File: config.mk
export PLATFORM = asap7
export DESIGN_NAME = bus_uart_responder
export DESIGN_NICKNAME = d
export VERILOG_FILES = /design/src/rtl/bus_uart_responder.sv
export SDC_FILE = /design/constraint.sdc
export NUM_CORES = 1
export LEC_CHECK = 0
export BUFFER_PORTS_ARGS = -buffer_cell BUFx2_ASAP7_75t_R
export CAP_MARGIN = 30
export CORE_UTILIZATION = 61
export CORNER = BC
export DETAILED_ROUTE_END_ITERATION = 12
export PLACE_DENSITY = 0.87
export REMOVE_ABC_BUFFERS = 1
export SLEW_MARGIN = 10
export SYNTH_ARGS = -nofsm -noshare
export SYNTH_HDL_FRONTEND = slang
export SYNTH_SLANG_ARGS = --single-unit
File: constraint.sdc
# times in ps, capacitances in fF
create_clock -name clk_i -period 510 [get_ports clk_i]
set_clock_uncertainty 5 [all_clocks]
set_input_delay 51 -clock clk_i [delete_from_list [all_inputs] [get_ports clk_i]]
set_output_delay 51 -clock clk_i [all_outputs]
set_load 5 [all_outputs]
File: src/rtl/bus_uart_responder.sv
// bus_uart_responder: memory-mapped UART with a TX FIFO and an RX holding register on the data bus
module bus_uart_responder #(
  parameter logic [31:0] BASE_ADDR   = 32'h1000_0000,
  parameter int          TX_DEPTH    = 8,
  parameter logic [15:0] DEFAULT_DIV = 16'd868
) (
  input  logic        clk_i,
  input  logic        rst_i,
  input  logic        enable_i,
  input  logic [3:0]  wstrb_i,
  input  logic [31:0] addr_i,
  input  logic [31:0] wvalue_i,
  output logic [31:0] rvalue_o,
  output logic        tx_o,
  input  logic        rx_i
);
  localparam int AW = $clog2(TX_DEPTH);
  typedef enum logic [1:0] {IDLE, START, DATA, STOP} state_t;
  state_t tx_st_q, tx_st_d, rx_st_q, rx_st_d;
  logic hit, wr, rd, push, full, empty, pop, pop_rx, w1c, deliver, ferr_set, load;
  logic [1:0] sel;
  logic [7:0] fifo_q [TX_DEPTH];
  logic [AW-1:0] wp_q, rp_q;
  logic [AW:0] cnt_q;
  logic [15:0] div_q, div_w;
  logic [15:0] tx_cnt_q, tx_cnt_d, tx_div_q, tx_div_d;
  logic [2:0] tx_bit_q, tx_bit_d;
  logic [7:0] tx_sh_q, tx_sh_d;
  logic [15:0] rx_cnt_q, rx_cnt_d, rx_div_q, rx_div_d;
  logic [2:0] rx_bit_q, rx_bit_d;
  logic [7:0] rx_sh_q, rx_sh_d, rx_byte_q;
  logic [2:0] sync_q;
  logic rx_valid_q, ovr_q, drop_q, ferr_q, tx_end, rx_end, rx_half, rxd, fell;
  logic [31:0] status, rdata;
  logic unused_bits;
  assign unused_bits = ^{addr_i[1:0], wvalue_i[31:16]};
  assign hit    = enable_i & (addr_i[31:4] == BASE_ADDR[31:4]);
  assign wr     = hit & |wstrb_i;
  assign rd     = hit & (wstrb_i == 4'd0);
  assign sel    = addr_i[3:2];
  assign full   = cnt_q == (AW+1)'(TX_DEPTH);
  assign empty  = cnt_q == '0;
  assign push   = wr & (sel == 2'd0) & wstrb_i[0];
  assign pop_rx = rd & (sel == 2'd0);
  assign w1c    = wr & (sel == 2'd1) & wstrb_i[0];
  assign load   = deliver & (~rx_valid_q | pop_rx);
  assign div_w  = {wstrb_i[1] ? wvalue_i[15:8] : div_q[15:8], wstrb_i[0] ? wvalue_i[7:0] : div_q[7:0]};
  assign status = {25'd0, ferr_q, drop_q, tx_st_q != IDLE, ovr_q, rx_valid_q, empty, full};
  assign rdata  = sel == 2'd0 ? {24'd0, rx_byte_q} : sel == 2'd1 ? status :
                  sel == 2'd2 ? {16'd0, div_q} : 32'd0;
  assign tx_o   = tx_st_q == START ? 1'b0 : tx_st_q == DATA ? tx_sh_q[0] : 1'b1;
  assign tx_end = tx_cnt_q == tx_div_q - 16'd1;
  assign rxd    = sync_q[1];
  assign fell   = sync_q[2] & ~sync_q[1];
  assign rx_end  = rx_cnt_q == rx_div_q - 16'd1;
  assign rx_half = rx_cnt_q == (rx_div_q >> 1) - 16'd1;
  always_comb begin
    tx_st_d  = tx_st_q;
    tx_cnt_d = tx_cnt_q + 16'd1;
    tx_bit_d = tx_bit_q;
    tx_sh_d  = tx_sh_q;
    tx_div_d = tx_div_q;
    pop      = 1'b0;
    case (tx_st_q)
      IDLE: begin
        tx_cnt_d = '0;
        pop      = ~empty;
        tx_st_d  = empty ? IDLE : START;
      end
      START: if (tx_end) begin
        tx_cnt_d = '0;
        tx_bit_d = '0;
        tx_st_d  = DATA;
      end
      DATA: if (tx_end) begin
        tx_cnt_d = '0;
        tx_sh_d  = tx_sh_q >> 1;
        tx_bit_d = tx_bit_q + 3'd1;
        tx_st_d  = tx_bit_q == 3'd7 ? STOP : DATA;
      end
      default: if (tx_end) begin
        tx_cnt_d = '0;
        pop      = ~empty;
        tx_st_d  = empty ? IDLE : START;
      end
    endcase
    // each frame runs at the divisor captured when its byte leaves the FIFO
    if (pop) begin
      tx_sh_d  = fifo_q[rp_q];
      tx_div_d = div_q;
    end
  end
  always_comb begin
    rx_st_d  = rx_st_q;
    rx_cnt_d = rx_cnt_q + 16'd1;
    rx_bit_d = rx_bit_q;
    rx_sh_d  = rx_sh_q;
    rx_div_d = rx_div_q;
    deliver  = 1'b0;
    ferr_set = 1'b0;
    case (rx_st_q)
      IDLE: begin
        rx_cnt_d = '0;
        rx_div_d = fell ? div_q : rx_div_q;
        rx_st_d  = fell ? START : IDLE;
      end
      START: if (rx_half) begin
        rx_cnt_d = '0;
        rx_bit_d = '0;
        rx_st_d  = rxd ? IDLE : DATA;
      end
      DATA: if (rx_end) begin
        rx_cnt_d = '0;
        rx_sh_d  = {rxd, rx_sh_q[7:1]};
        rx_bit_d = rx_bit_q + 3'd1;
        rx_st_d  = rx_bit_q == 3'd7 ? STOP : DATA;
      end
      default: if (rx_end) begin
        deliver  = rxd;
        ferr_set = ~rxd;
        rx_st_d  = IDLE;
      end
    endcase
  end
  always_ff @(posedge clk_i) if (push & ~full) fifo_q[wp_q] <= wvalue_i[7:0];
  always_ff @(posedge clk_i) begin
    if (rst_i) begin
      wp_q       <= '0;
      rp_q       <= '0;
      cnt_q      <= '0;
      div_q      <= DEFAULT_DIV;
      tx_st_q    <= IDLE;
      tx_cnt_q   <= '0;
      tx_bit_q   <= '0;
      tx_sh_q    <= '0;
      tx_div_q   <= DEFAULT_DIV;
      rx_st_q    <= IDLE;
      rx_cnt_q   <= '0;
      rx_bit_q   <= '0;
      rx_sh_q    <= '0;
      rx_div_q   <= DEFAULT_DIV;
      sync_q     <= 3'b111;
      rx_byte_q  <= '0;
      rx_valid_q <= 1'b0;
      ovr_q      <= 1'b0;
      drop_q     <= 1'b0;
      ferr_q     <= 1'b0;
      rvalue_o   <= '0;
    end else begin
      wp_q       <= wp_q + AW'(push & ~full);
      rp_q       <= rp_q + AW'(pop);
      cnt_q      <= cnt_q + (AW+1)'(push & ~full) - (AW+1)'(pop);
      if (wr & (sel == 2'd2) & |wstrb_i[1:0]) div_q <= div_w < 16'd4 ? 16'd4 : div_w;
      tx_st_q    <= tx_st_d;
      tx_cnt_q   <= tx_cnt_d;
      tx_bit_q   <= tx_bit_d;
      tx_sh_q    <= tx_sh_d;
      tx_div_q   <= tx_div_d;
      rx_st_q    <= rx_st_d;
      rx_cnt_q   <= rx_cnt_d;
      rx_bit_q   <= rx_bit_d;
      rx_sh_q    <= rx_sh_d;
      rx_div_q   <= rx_div_d;
      sync_q     <= {sync_q[1:0], rx_i};
      // a same-cycle DATA read frees the holding register before the new byte lands
      rx_byte_q  <= load ? rx_sh_q : rx_byte_q;
      rx_valid_q <= deliver | (rx_valid_q & ~pop_rx);
      ovr_q      <= (deliver & rx_valid_q & ~pop_rx) | (ovr_q & ~(w1c & wvalue_i[3]));
      drop_q     <= (push & full) | (drop_q & ~(w1c & wvalue_i[5]));
      ferr_q     <= ferr_set | (ferr_q & ~(w1c & wvalue_i[6]));
      rvalue_o   <= rd ? rdata : 32'd0;
    end
  end
endmodule
# Yosys cells after proc, flatten, opt, wreduce, memory -nomap -nowiden
# Memories as Yosys holds them, arrays and structs flattened. A register that Yosys moved wholly into a read port is not among the register bits.
# Index checks and enable logic that the tools add are counted.
# Widths: inputs -> output; s select.
classes:
  add_sub_neg: 11
  n_lt_le_gt_ge: 1
  eq_ne: 17
  n_mux: 42
  bitwise_logic: 42
  reduce_logical: 27
op_table:
  columns: ["op", "n"]
  rows:
  - ["$mux 8", 8]
  - ["$eq 16x16->1", 3]
  - ["$mux 16", 3]
  - ["$pmux 16 s3", 1]
  - ["$add 16x1->16 const B", 2]
  - ["$sub 16x1->16 const B", 2]
  - ["$eq 28x25->1 const B", 1]
  - ["$and 1x1->1", 23]
  - ["$lt 16x3->1 const B", 1]
  - ["$sub 15x1->16 const B", 1]
  - ["$mux 3", 5]
  - ["$mux 2", 7]
  - ["$mux 1", 13]
  - ["$pmux 2 s3", 2]
  - ["$pmux 3 s2", 2]
  - ["$reduce_and 3->1", 4]
  - ["$reduce_bool 2->1", 6]
  - ["$not 1->1", 10]
  - ["$logic_not 4->1", 2]
  - ["$ne 2x2->1 const B", 4]
  - ["$reduce_or 4->1", 2]
  - ["$add 3x1->3 const B", 2]
  - ["$eq 2x1->1 const B", 3]
  - ["$eq 2x2->1 const B", 3]
  - ["other kinds (18)", 30]
totals:
  regBits: 163
  ramBits: 64
  in_bits: 72
  out_inout_bits: 33
  wordCells: 164
  mem_count: 1
memory_table:
  columns: ["name", "depth", "word_bits", "read_ports", "rd_clocked_by_memory_dff", "write_ports", "line", "source"]
  rows:
  - ["fifo_q", 8, 8, 1, 1, 1, "22", "logic [7:0] fifo_q [TX_DEPTH];"]

# Logic depth before layout (Yosys ltp)
# Gate-level depths: netlist of the first run.
logic_depth:
  ltp_word: 9
  ltp_mapped: 15
  ltp_nobuf: 12

# Worst setup path before layout of the first run
# Ideal clock, no wire load.
synth_path:
  path_type: "reg2reg"
  from: "register tx_div_q[1]"
  to: "register cnt_q[2]"
  setup_time_ps: 15.0
  t_arrival_ps: 362.7
  required_time_ps: 490.0
  slack_ps: 127.2
  stages_incl_launch_ff: 16
  path_buffers: 4
  period_less_slack_ps: 382.8
  cell_sequence: "DFFHQNx1 AND4x1 BUFx2 AND5x1 XNOR2x2 AND5x1 AND2x2 AO21x1 BUFx2 BUFx3 BUFx2 AND2x2 FAx1 XNOR2x2 XNOR2x2 AND2x2"
synth_between:
  elab_chain_cells: 5
synth_rtl:
  columns: ["item", "line", "source"]
  rows:
  - ["start, declared", "26", "logic [15:0] tx_cnt_q, tx_cnt_d, tx_div_q, tx_div_d;"]
  - ["start signal, assigned", "158", "tx_div_q <= tx_div_d;"]
  - ["$sub 16x1->16", "52", "assign tx_end = tx_cnt_q == tx_div_q - 16'd1;"]
  - ["$eq 16x16->1", "52", null]
  - ["$mux 1", "81", "default: if (tx_end) begin"]
  - ["$pmux 1 s2", "64", "case (tx_st_q)"]
  - ["$sub 4x1->4", "152", "cnt_q <= cnt_q + (AW+1)'(push & ~full) - (AW+1)'(pop);"]
  - ["end signal, assigned", "152", null]
  - ["end, declared", "24", "logic [AW:0] cnt_q;"]
# No other way between the ends.
# A chain may end at the register's enable or synchronous reset.

# Worst setup path in the final report of the first run
# Same ends and word-level chain as after synthesis.

==> results of run 1 <==
worst min path at each step:
stage | from | end | slack, ps | cells past startpoint
floorplan | sync_q[0] | sync_q[1] | 25 | 1
CTS | wvalue_i[3] | fifo_q[3][3] | 0.4 | 2
global placement | sync_q[0] | sync_q[1] | 26 | 1
global route | wvalue_i[6] | fifo_q[1][6] | 0.9 | 2
detailed placement | sync_q[0] | sync_q[1] | 26 | 1
finish | wvalue_i[6] | fifo_q[1][6] | 3 | 2
power by group:
part	internal (mW)	total, mW	switching (mW)
combinational	0.240	0.461	0.221
sequential	0.695	0.748	0.0534
clock	0.320	0.550	0.230
total	1.25	1.76	0.504
cell families after synthesis:
family,after synthesis
flip-flops,211
XOR/XNOR,77
AO/OA/AOI/OAI,297
adder cells (fa/ha/maj),1
buffers and inverters,242
other,1
AND/OR/NAND/NOR,500
routing by layer:
metal	track usage, %	up-vias	wire length (µm)
M6	0	0	0
M5	1.82	0	74
M4	2.10	73	283
M1	-	4475	-
M2	24.0	6023	1120
M3	22.1	540	1490
M7	0	-	0
synthesized netlist by cell type:
| cell | instances | area (µm²) |
|---|---|---|
| AOI211x1 | 3 | 0.525 |
| NAND3x1 | 8 | 1.28 |
| TIELOx1 | 1 | 0.0437 |
| BUFx2 | 97 | 7.07 |
| AO221x1 | 1 | 0.146 |
| OR3x4 | 1 | 0.131 |
| OA21x2 | 99 | 10.1 |
| AO22x1 | 1 | 0.131 |
| XOR2x2 | 34 | 5.45 |
| OR3x1 | 50 | 4.37 |
| OA31x2 | 2 | 0.437 |
| NOR2x1 | 30 | 2.62 |
| OAI22x1 | 8 | 1.17 |
| AND4x1 | 24 | 2.45 |
| AND2x2 | 58 | 5.07 |
| AO31x2 | 1 | 0.233 |
| XNOR2x2 | 43 | 6.90 |
| AOI21x1 | 9 | 1.05 |
| OA211x2 | 85 | 9.91 |
| OA222x2 | 1 | 0.175 |
| OR4x1 | 15 | 1.53 |
| BUFx4f | 3 | 0.350 |
| NAND2x1 | 195 | 17.1 |
| AND5x1 | 14 | 1.63 |
| OR5x1 | 7 | 0.816 |
| OAI21x1 | 29 | 3.38 |
| AO21x1 | 49 | 4.29 |
| AO32x1 | 5 | 0.583 |
| FAx1 | 1 | 0.204 |
| BUFx6f | 3 | 0.437 |
| INVx1 | 136 | 5.95 |
| BUFx12f | 1 | 0.262 |
| AND5x2 | 1 | 0.292 |
| AOI22x1 | 2 | 0.292 |
| AND3x1 | 52 | 4.55 |
| BUFx3 | 2 | 0.175 |
| AO211x2 | 1 | 0.233 |
| OR2x2 | 36 | 3.15 |
| AOI221x1 | 1 | 0.204 |
| NOR3x1 | 9 | 1.44 |
| DFFHQNx1 | 211 | 61.5 |
worst reg2reg max path, stage by stage, from the launching register on:
cell      delay (ps)
DFFHQNx1          48
AND4x1            51
AND5x1            39
XNOR2x2           26
AND5x1            17
AND2x2            19
AO21x1            24
BUFx6f            34
AND2x2            40
FAx1              19
XNOR2x2           28
XNOR2x2           20
AND2x2            14
stage by stage:
step	utilization (%)	instances
5_1_grt	65.1	1495
6_report	65.1	1495
4_1_cts	65.1	1494
2_1_floorplan	-	1238
3_5_place_dp	62.2	1435
3_3_place_gp	62.2	1435
final cells by class:
| cell class | count | area share [%] |
|---|---|---|
| Multi-Input combinational cell | 875 | 51.8 |
| Inverter | 136 | 3.36 |
| Tap cell | 122 | 2.01 |
| Tie cell | 16 | 0.395 |
| Clock inverter | 2 | 0.263 |
| Timing Repair Buffer | 90 | 3.78 |
| Sequential cell | 211 | 34.7 |
| Clock buffer | 43 | 3.67 |
cells in the final DEF, fill, tap and decap left out, types with 2 or more instances in the layout:
| cell | n |
|---|---|
| AOI22x1 | 2 |
| OAI22x1 | 8 |
| OA211x2 | 85 |
| DFFHQNx1 | 211 |
| BUFx12 | 4 |
| OR2x2 | 36 |
| OR3x1 | 50 |
| OAI21x1 | 29 |
| NOR3x1 | 9 |
| AOI21x1 | 9 |
| BUFx4f | 9 |
| AOI211x1 | 3 |
| BUFx3 | 4 |
| XNOR2x2 | 43 |
| OR4x1 | 15 |
| OA31x2 | 2 |
| INVx1 | 136 |
| AND2x2 | 58 |
| XOR2x2 | 34 |
| AO21x1 | 49 |
| NAND3x1 | 8 |
| BUFx8 | 22 |
| AND5x1 | 14 |
| BUFx4 | 3 |
| NAND2x1 | 195 |
| OA21x2 | 99 |
| TIELOx1 | 16 |
| OR5x1 | 7 |
| AND4x1 | 24 |
| BUFx2 | 90 |
| NOR2x1 | 30 |
| AND3x1 | 52 |
| AO32x1 | 5 |
state kept, by name, summed over array words and instances (netlist names), 3 cells and up:
register / count
rvalue_o: 16
rp_q: 3
rx_byte_q: 8
tx_sh_q: 8
rx_div_q: 16
fifo_q: 64
rx_cnt_q: 16
sync_q: 3
wp_q: 3
rx_sh_q: 8
tx_cnt_q: 16
tx_div_q: 16
div_q: 16
cnt_q: 4
rx_bit_q: 3
tx_bit_q: 3
repair_timing:
item	CTS	global route
gates resized for setup	0	0
hold buffers	14	1
endpoints found under the hold margin	49	4
==> flow_summary_export.csv, run 1 <==
group,metric,value,unit
outcome,outcome,"finished clean",
timing,tns,0,ps
die,die_w,18.6,µm
worst_setup_path,setup.worst_path.class,"reg2reg",
die,coreArea,272,µm²
timing,hold_viol_final,0,
detailed_routing,via_per_inst,7.43,
finish,stdcell_area,177,µm²
pwr,vdd_drop_max,5.65,mV
finish,syn_to_final_growth,5.71,%
detailed_routing,drt-pass1-iter-count,4,
timing,rsz0062_at_grt,"false",
global_route,grt_overflow_total,0,
detailed_routing,drt_iter0_drc,333,
worst_setup_path,path_buf_inv,1,
clock_tree,cts_root_buffer,"BUFx4",
logic_synthesis,synth_cell_types,41,
global_route,grt_pass1_vias,10414,
placed_design,placed_area,169,µm²
logic_synthesis,synth_xor_xnor_area_share,7.37,%
worst_setup_path,crit_fanout,53,
global_route,grt_pass1_wl,4840,µm
logic_synthesis,synth_compound_area_share,19.6,%
worst_setup_path,worstPathCellList,"AND4x1, AND5x1, XNOR2x2, AND5x1, AND2x2, AO21x1, BUFx6f, AND2x2, FAx1, XNOR2x2, XNOR2x2, AND2x2",
worst_setup_path,cpMaxStageDelayCell,"AND4x1",
placed_design,dp_hpwl,2130,µm
global_route,grt_max_degree,54,
finish,diodes,0,
clock_tree,clock_latency,73,ps
detailed_routing,ant_nets,0,
die,ios,105,
finish,fill_cells,1320,
worst_setup_path,worstReg2RegEnd,"cnt_q[2]",
clock_tree,cts_buffers,25,
clock_tree,clk_pin_slew_worst_paths,13,ps
logic_synthesis,postSynthCellCount,1329,
detailed_routing,routed_wl,2970,µm
finish,nNetsFinal,1428,
placed_design,io_buffers,70,
timing,finalCritPeriodShare,76.8,%
worst_setup_path,worstSetupStartpoint,"tx_div_q[1]",
worst_setup_path,crit_family,"simple AND/OR/NAND/NOR gates",
finish,register_area,61.5,µm²
timing,relSlewSlack,42.9,%
finish,multi_input_area,91.8,µm²
clock_tree,h-tree-depth,1,
clock_tree,post_cts.repair.setup_buffers,0,
logic_synthesis,seq_area_frac_synth,36.7,%
min_path,hold_path_class,"in2reg",
worst_setup_path,ff2ff_setup_slack,118,ps
timing,setup_viol,0,
die,dieArea,345,µm²
worst_setup_path,reg2reg_depth,12,
timing,min_period,392,ps
global_route,grt_use_total,10.3,%
pwr,power_density,9930,mW/mm²
logic_synthesis,synthAdderAreaFrac,0.122,%
detailed_routing,drt_drc_violations_left,0,
logic_synthesis,yosysWarnings,1,
finish,drive_above_1_share,36.2,%
timing,slew_violations,0,
clock_tree,clk_path_buf_depth,3,
logic_synthesis,syn_area,168,µm²
die,rows,61,
worst_setup_path,r2r-start,"tx_div_q[1]",
clock_tree,clock-sinks,211,
detailed_routing,vias,11111,
die,initial_core_util,61.6,%
logic_synthesis,synth_comb_area_leader,"simple AND/OR/NAND/NOR gates",
logic_synthesis,syn_area_per_cell,0.126,µm²
worst_setup_path,crit_path_end,"cnt_q[2]",
worst_setup_path,critPathLaunchType,"register",
placed_design,gp_congestion,0.562,
logic_synthesis,yosys.area_share.simple,27.7,%
timing,layout_setup_ws,118,ps
flow_run,drv_cap,0,
placed_design,place_ws,116,ps
pwr,finalPower,1.76,mW
worst_setup_path,crit_path_end_kind,"register",
timing,maxClockFrequency,2550,MHz
logic_synthesis,yosys_register_bits,211,
worst_setup_path,required,569,ps
worst_setup_path,slowest_delay,50,ps
pwr,leakage,119,nW
detailed_routing,post_drt_wl_per_cell,1.99,µm
timing,holdWs,3.31,ps
worst_setup_path,cp_data_arrival_time,451,ps
clock_tree,cts_tree,"built",
worst_setup_path,cp.depth,12,
timing,tightest_slew,183,ps
die,die_height,18.6,µm
(Power assumes the default switching activity.)
==> inputs of run 2 (changes only) <==
- CORE_UTILIZATION: 61 -> 55
- PLACE_DENSITY: 0.87 -> 0.83
- clock period: 510 -> 346 ps (I/O delays scaled with it)
==> flow_summary_export.csv, run 2 (synthesized netlist as in run 1, its figures left out) <==
group,metric,value,unit
outcome,outcome,"finished clean",
clock_tree,clock-sinks,211,
die,rows,64,
die,initial_core_util,55.8,%
placed_design,placed_area,173,µm²
timing,rsz0062_at_grt,"false",
placed_design,dp_hpwl,2160,µm
worst_setup_path,slowest_delay,40,ps
worst_setup_path,crit_family,"simple AND/OR/NAND/NOR gates",
placed_design,gp_congestion,0.571,
finish,final_common_cell,"DFFHQNx1",
die,ios,105,
finish,diodes,0,
clock_tree,cts_buffers,25,
detailed_routing,vias,11509,
pwr,netSwitchingFraction,28.6,%
timing,slew_violations,0,
worst_setup_path,required,404,ps
worst_setup_path,critPathLaunchType,"register",
global_route,grt_use_total,9.65,%
pwr,p_int,1.85,mW
clock_tree,clk_pin_slew_worst_paths,13,ps
timing,maxClockFrequency,2950,MHz
pwr,p_sw,741,µW
detailed_routing,ant_nets,0,
clock_tree,cts_tree,"built",
finish,largest_register_ffs,64,
global_route,grt_max_degree,53,
clock_tree,cts_root_buffer,"BUFx4",
worst_setup_path,crit_fanout,7,
global_route,grt_overflow_total,0,
die,coreArea,300,µm²
global_route,grt_pass1_vias,10507,
timing,hold_viol_final,0,
timing,tightest_slew,181,ps
pwr,vdd_drop_max,6.38,mV
worst_setup_path,cp_common_cell,"XNOR2x2",
worst_setup_path,crit_path_end_kind,"register",
min_path,hold_path_class,"in2reg",
finish,nNetsFinal,1501,
finish,top_register,"fifo_q",
timing,tns,0,ps
worst_setup_path,path_buf_inv,0,
detailed_routing,drt-pass1-iter-count,4,
finish,drive_above_1_share,39.4,%
die,die_height,19.5,µm
pwr,seq_power_share,42.1,%
pwr,p_clk_share,29.8,%
finish,syn_to_final_growth,9.06,%
placed_design,io_buffers,70,
worst_setup_path,worstPathCellList,"AND4x2, AND5x1, XNOR2x2, AND5x1, AND2x2, AO21x1, XNOR2x2, OR2x2, FAx1, XNOR2x2, XNOR2x2, AND2x2",
timing,finalCritPeriodShare,98.0,%
timing,relSlewSlack,43.3,%
worst_setup_path,cpMaxStageDelayCell,"DFFHQNx1",
pwr,power_density,14200,mW/mm²
clock_tree,clk_path_buf_depth,3,
worst_setup_path,cp_data_arrival_time,397,ps
detailed_routing,drt_iter0_drc,262,
finish,utilization,60.9,%
timing,holdWs,1.64,ps
finish,final_cell_mix,"211 x DFFHQNx1, 195 x NAND2x1, 136 x INVx1",
global_route,grt_pass1_wl,4980,µm
clock_tree,h-tree-depth,1,
flow_run,drv_cap,0,
detailed_routing,via_per_inst,7.32,
clock_tree,clock_latency,74,ps
die,die_w,19.5,µm
die,dieArea,379,µm²
detailed_routing,routed_wl,3070,µm
timing,setup_viol,0,
worst_setup_path,setup.worst_path.class,"reg2reg",
finish,stdcell_area,183,µm²
pwr,combPwrFrac,28.2,%
detailed_routing,drt_drc_violations_left,0,
timing,min_period,339,ps
pwr,leakage,126,nW
detailed_routing,post_drt_wl_per_cell,1.95,µm
[run 2: cell types whose count changed in the layout (fill, tap and decap cells not counted)]
cell / previous run / this run
BUFx2: 90 / 127
BUFx3: 4 / 40
BUFx6f: 1 / 4
BUFx4f: 9 / 7
AND4x1: 24 / 23
AND4x2: 0 / 1
BUFx12: 4 / 3
CKINVDCx6p67: 1 / 0
INVx3: 0 / 1
INVx6: 1 / 0
[run 2: repair_timing]
item                                    4_1_cts  5_1_grt
endpoints found under the setup margin        0        1
gates resized for setup                       0        1
hold endpoints to repair                     95        3
setup buffers                                 0        1
hold buffers                                 46        3
[run 2: final cells by class]
| class | count | area [µm²] |
|---|---|---|
| clock buffer | 43 | 6.25 |
| clock inverter | 1 | 0.0729 |
| fill | 1460 | 118 |
| inverter | 136 | 5.95 |
| multi-input combinational | 875 | 91.8 |
| sequential | 211 | 61.5 |
| tap | 128 | 3.73 |
| tie | 16 | 0.700 |
| timing repair buffer | 163 | 12.8 |
[run 2: worst paths after layout]
check	start	to	slack, ps	cells after the start
worst max-delay path	tx_div_q[0]	cnt_q[2]	7	12
worst min-delay path	wvalue_i[5]	div_q[5]	2	4
worst max register to register	tx_div_q[0]	cnt_q[2]	7	12
worst min register to register	sync_q[0]	sync_q[1]	26	1
[run 2: layer usage]
metal	up-vias	GRT usage [%]	wire length, µm
M3	570	19.8	1520
M5	0	1.80	71
M2	6254	22.9	1170
M7	-	0	0
M6	0	0	0
M1	4620	-	-
M4	65	2.26	302
[run 2: power by group through the flow]
| stage | Combinational, mW | Sequential [mW] | Clock, mW |
|---|---|---|---|
| 2_1_floorplan | 0.604 | 1.14 | 0 |
| 3_3_place_gp | 0.705 | 1.12 | 0 |
| 3_5_place_dp | 0.712 | 1.12 | 0 |
| 4_1_cts | 0.726 | 1.09 | 0.778 |
| 5_1_grt | 0.763 | 1.09 | 0.808 |
| 6_report | 0.731 | 1.09 | 0.772 |
[run 2: per-stage QoR]
| stage | cells | setup WS, ps | total power, mW |
|---|---|---|---|
| floorplan | 1238 | -159 | 1.74 |
| global placement | 1479 | 6.43 | 1.82 |
| detailed placement | 1479 | 4.62 | 1.83 |
| CTS | 1569 | 5.87 | 2.60 |
| global route | 1573 | 0.623 | 2.67 |
| finish | 1573 | 6.98 | 2.60 |
[run 2: worst reg2reg max path: stages (launching register included)]
cell      delay (ps)
DFFHQNx1          40
AND4x2            35
AND5x1            33
XNOR2x2           22
AND5x1            29
AND2x2            19
AO21x1            18
XNOR2x2           29
OR2x2             18
FAx1              17
XNOR2x2           28
XNOR2x2           20
AND2x2            14
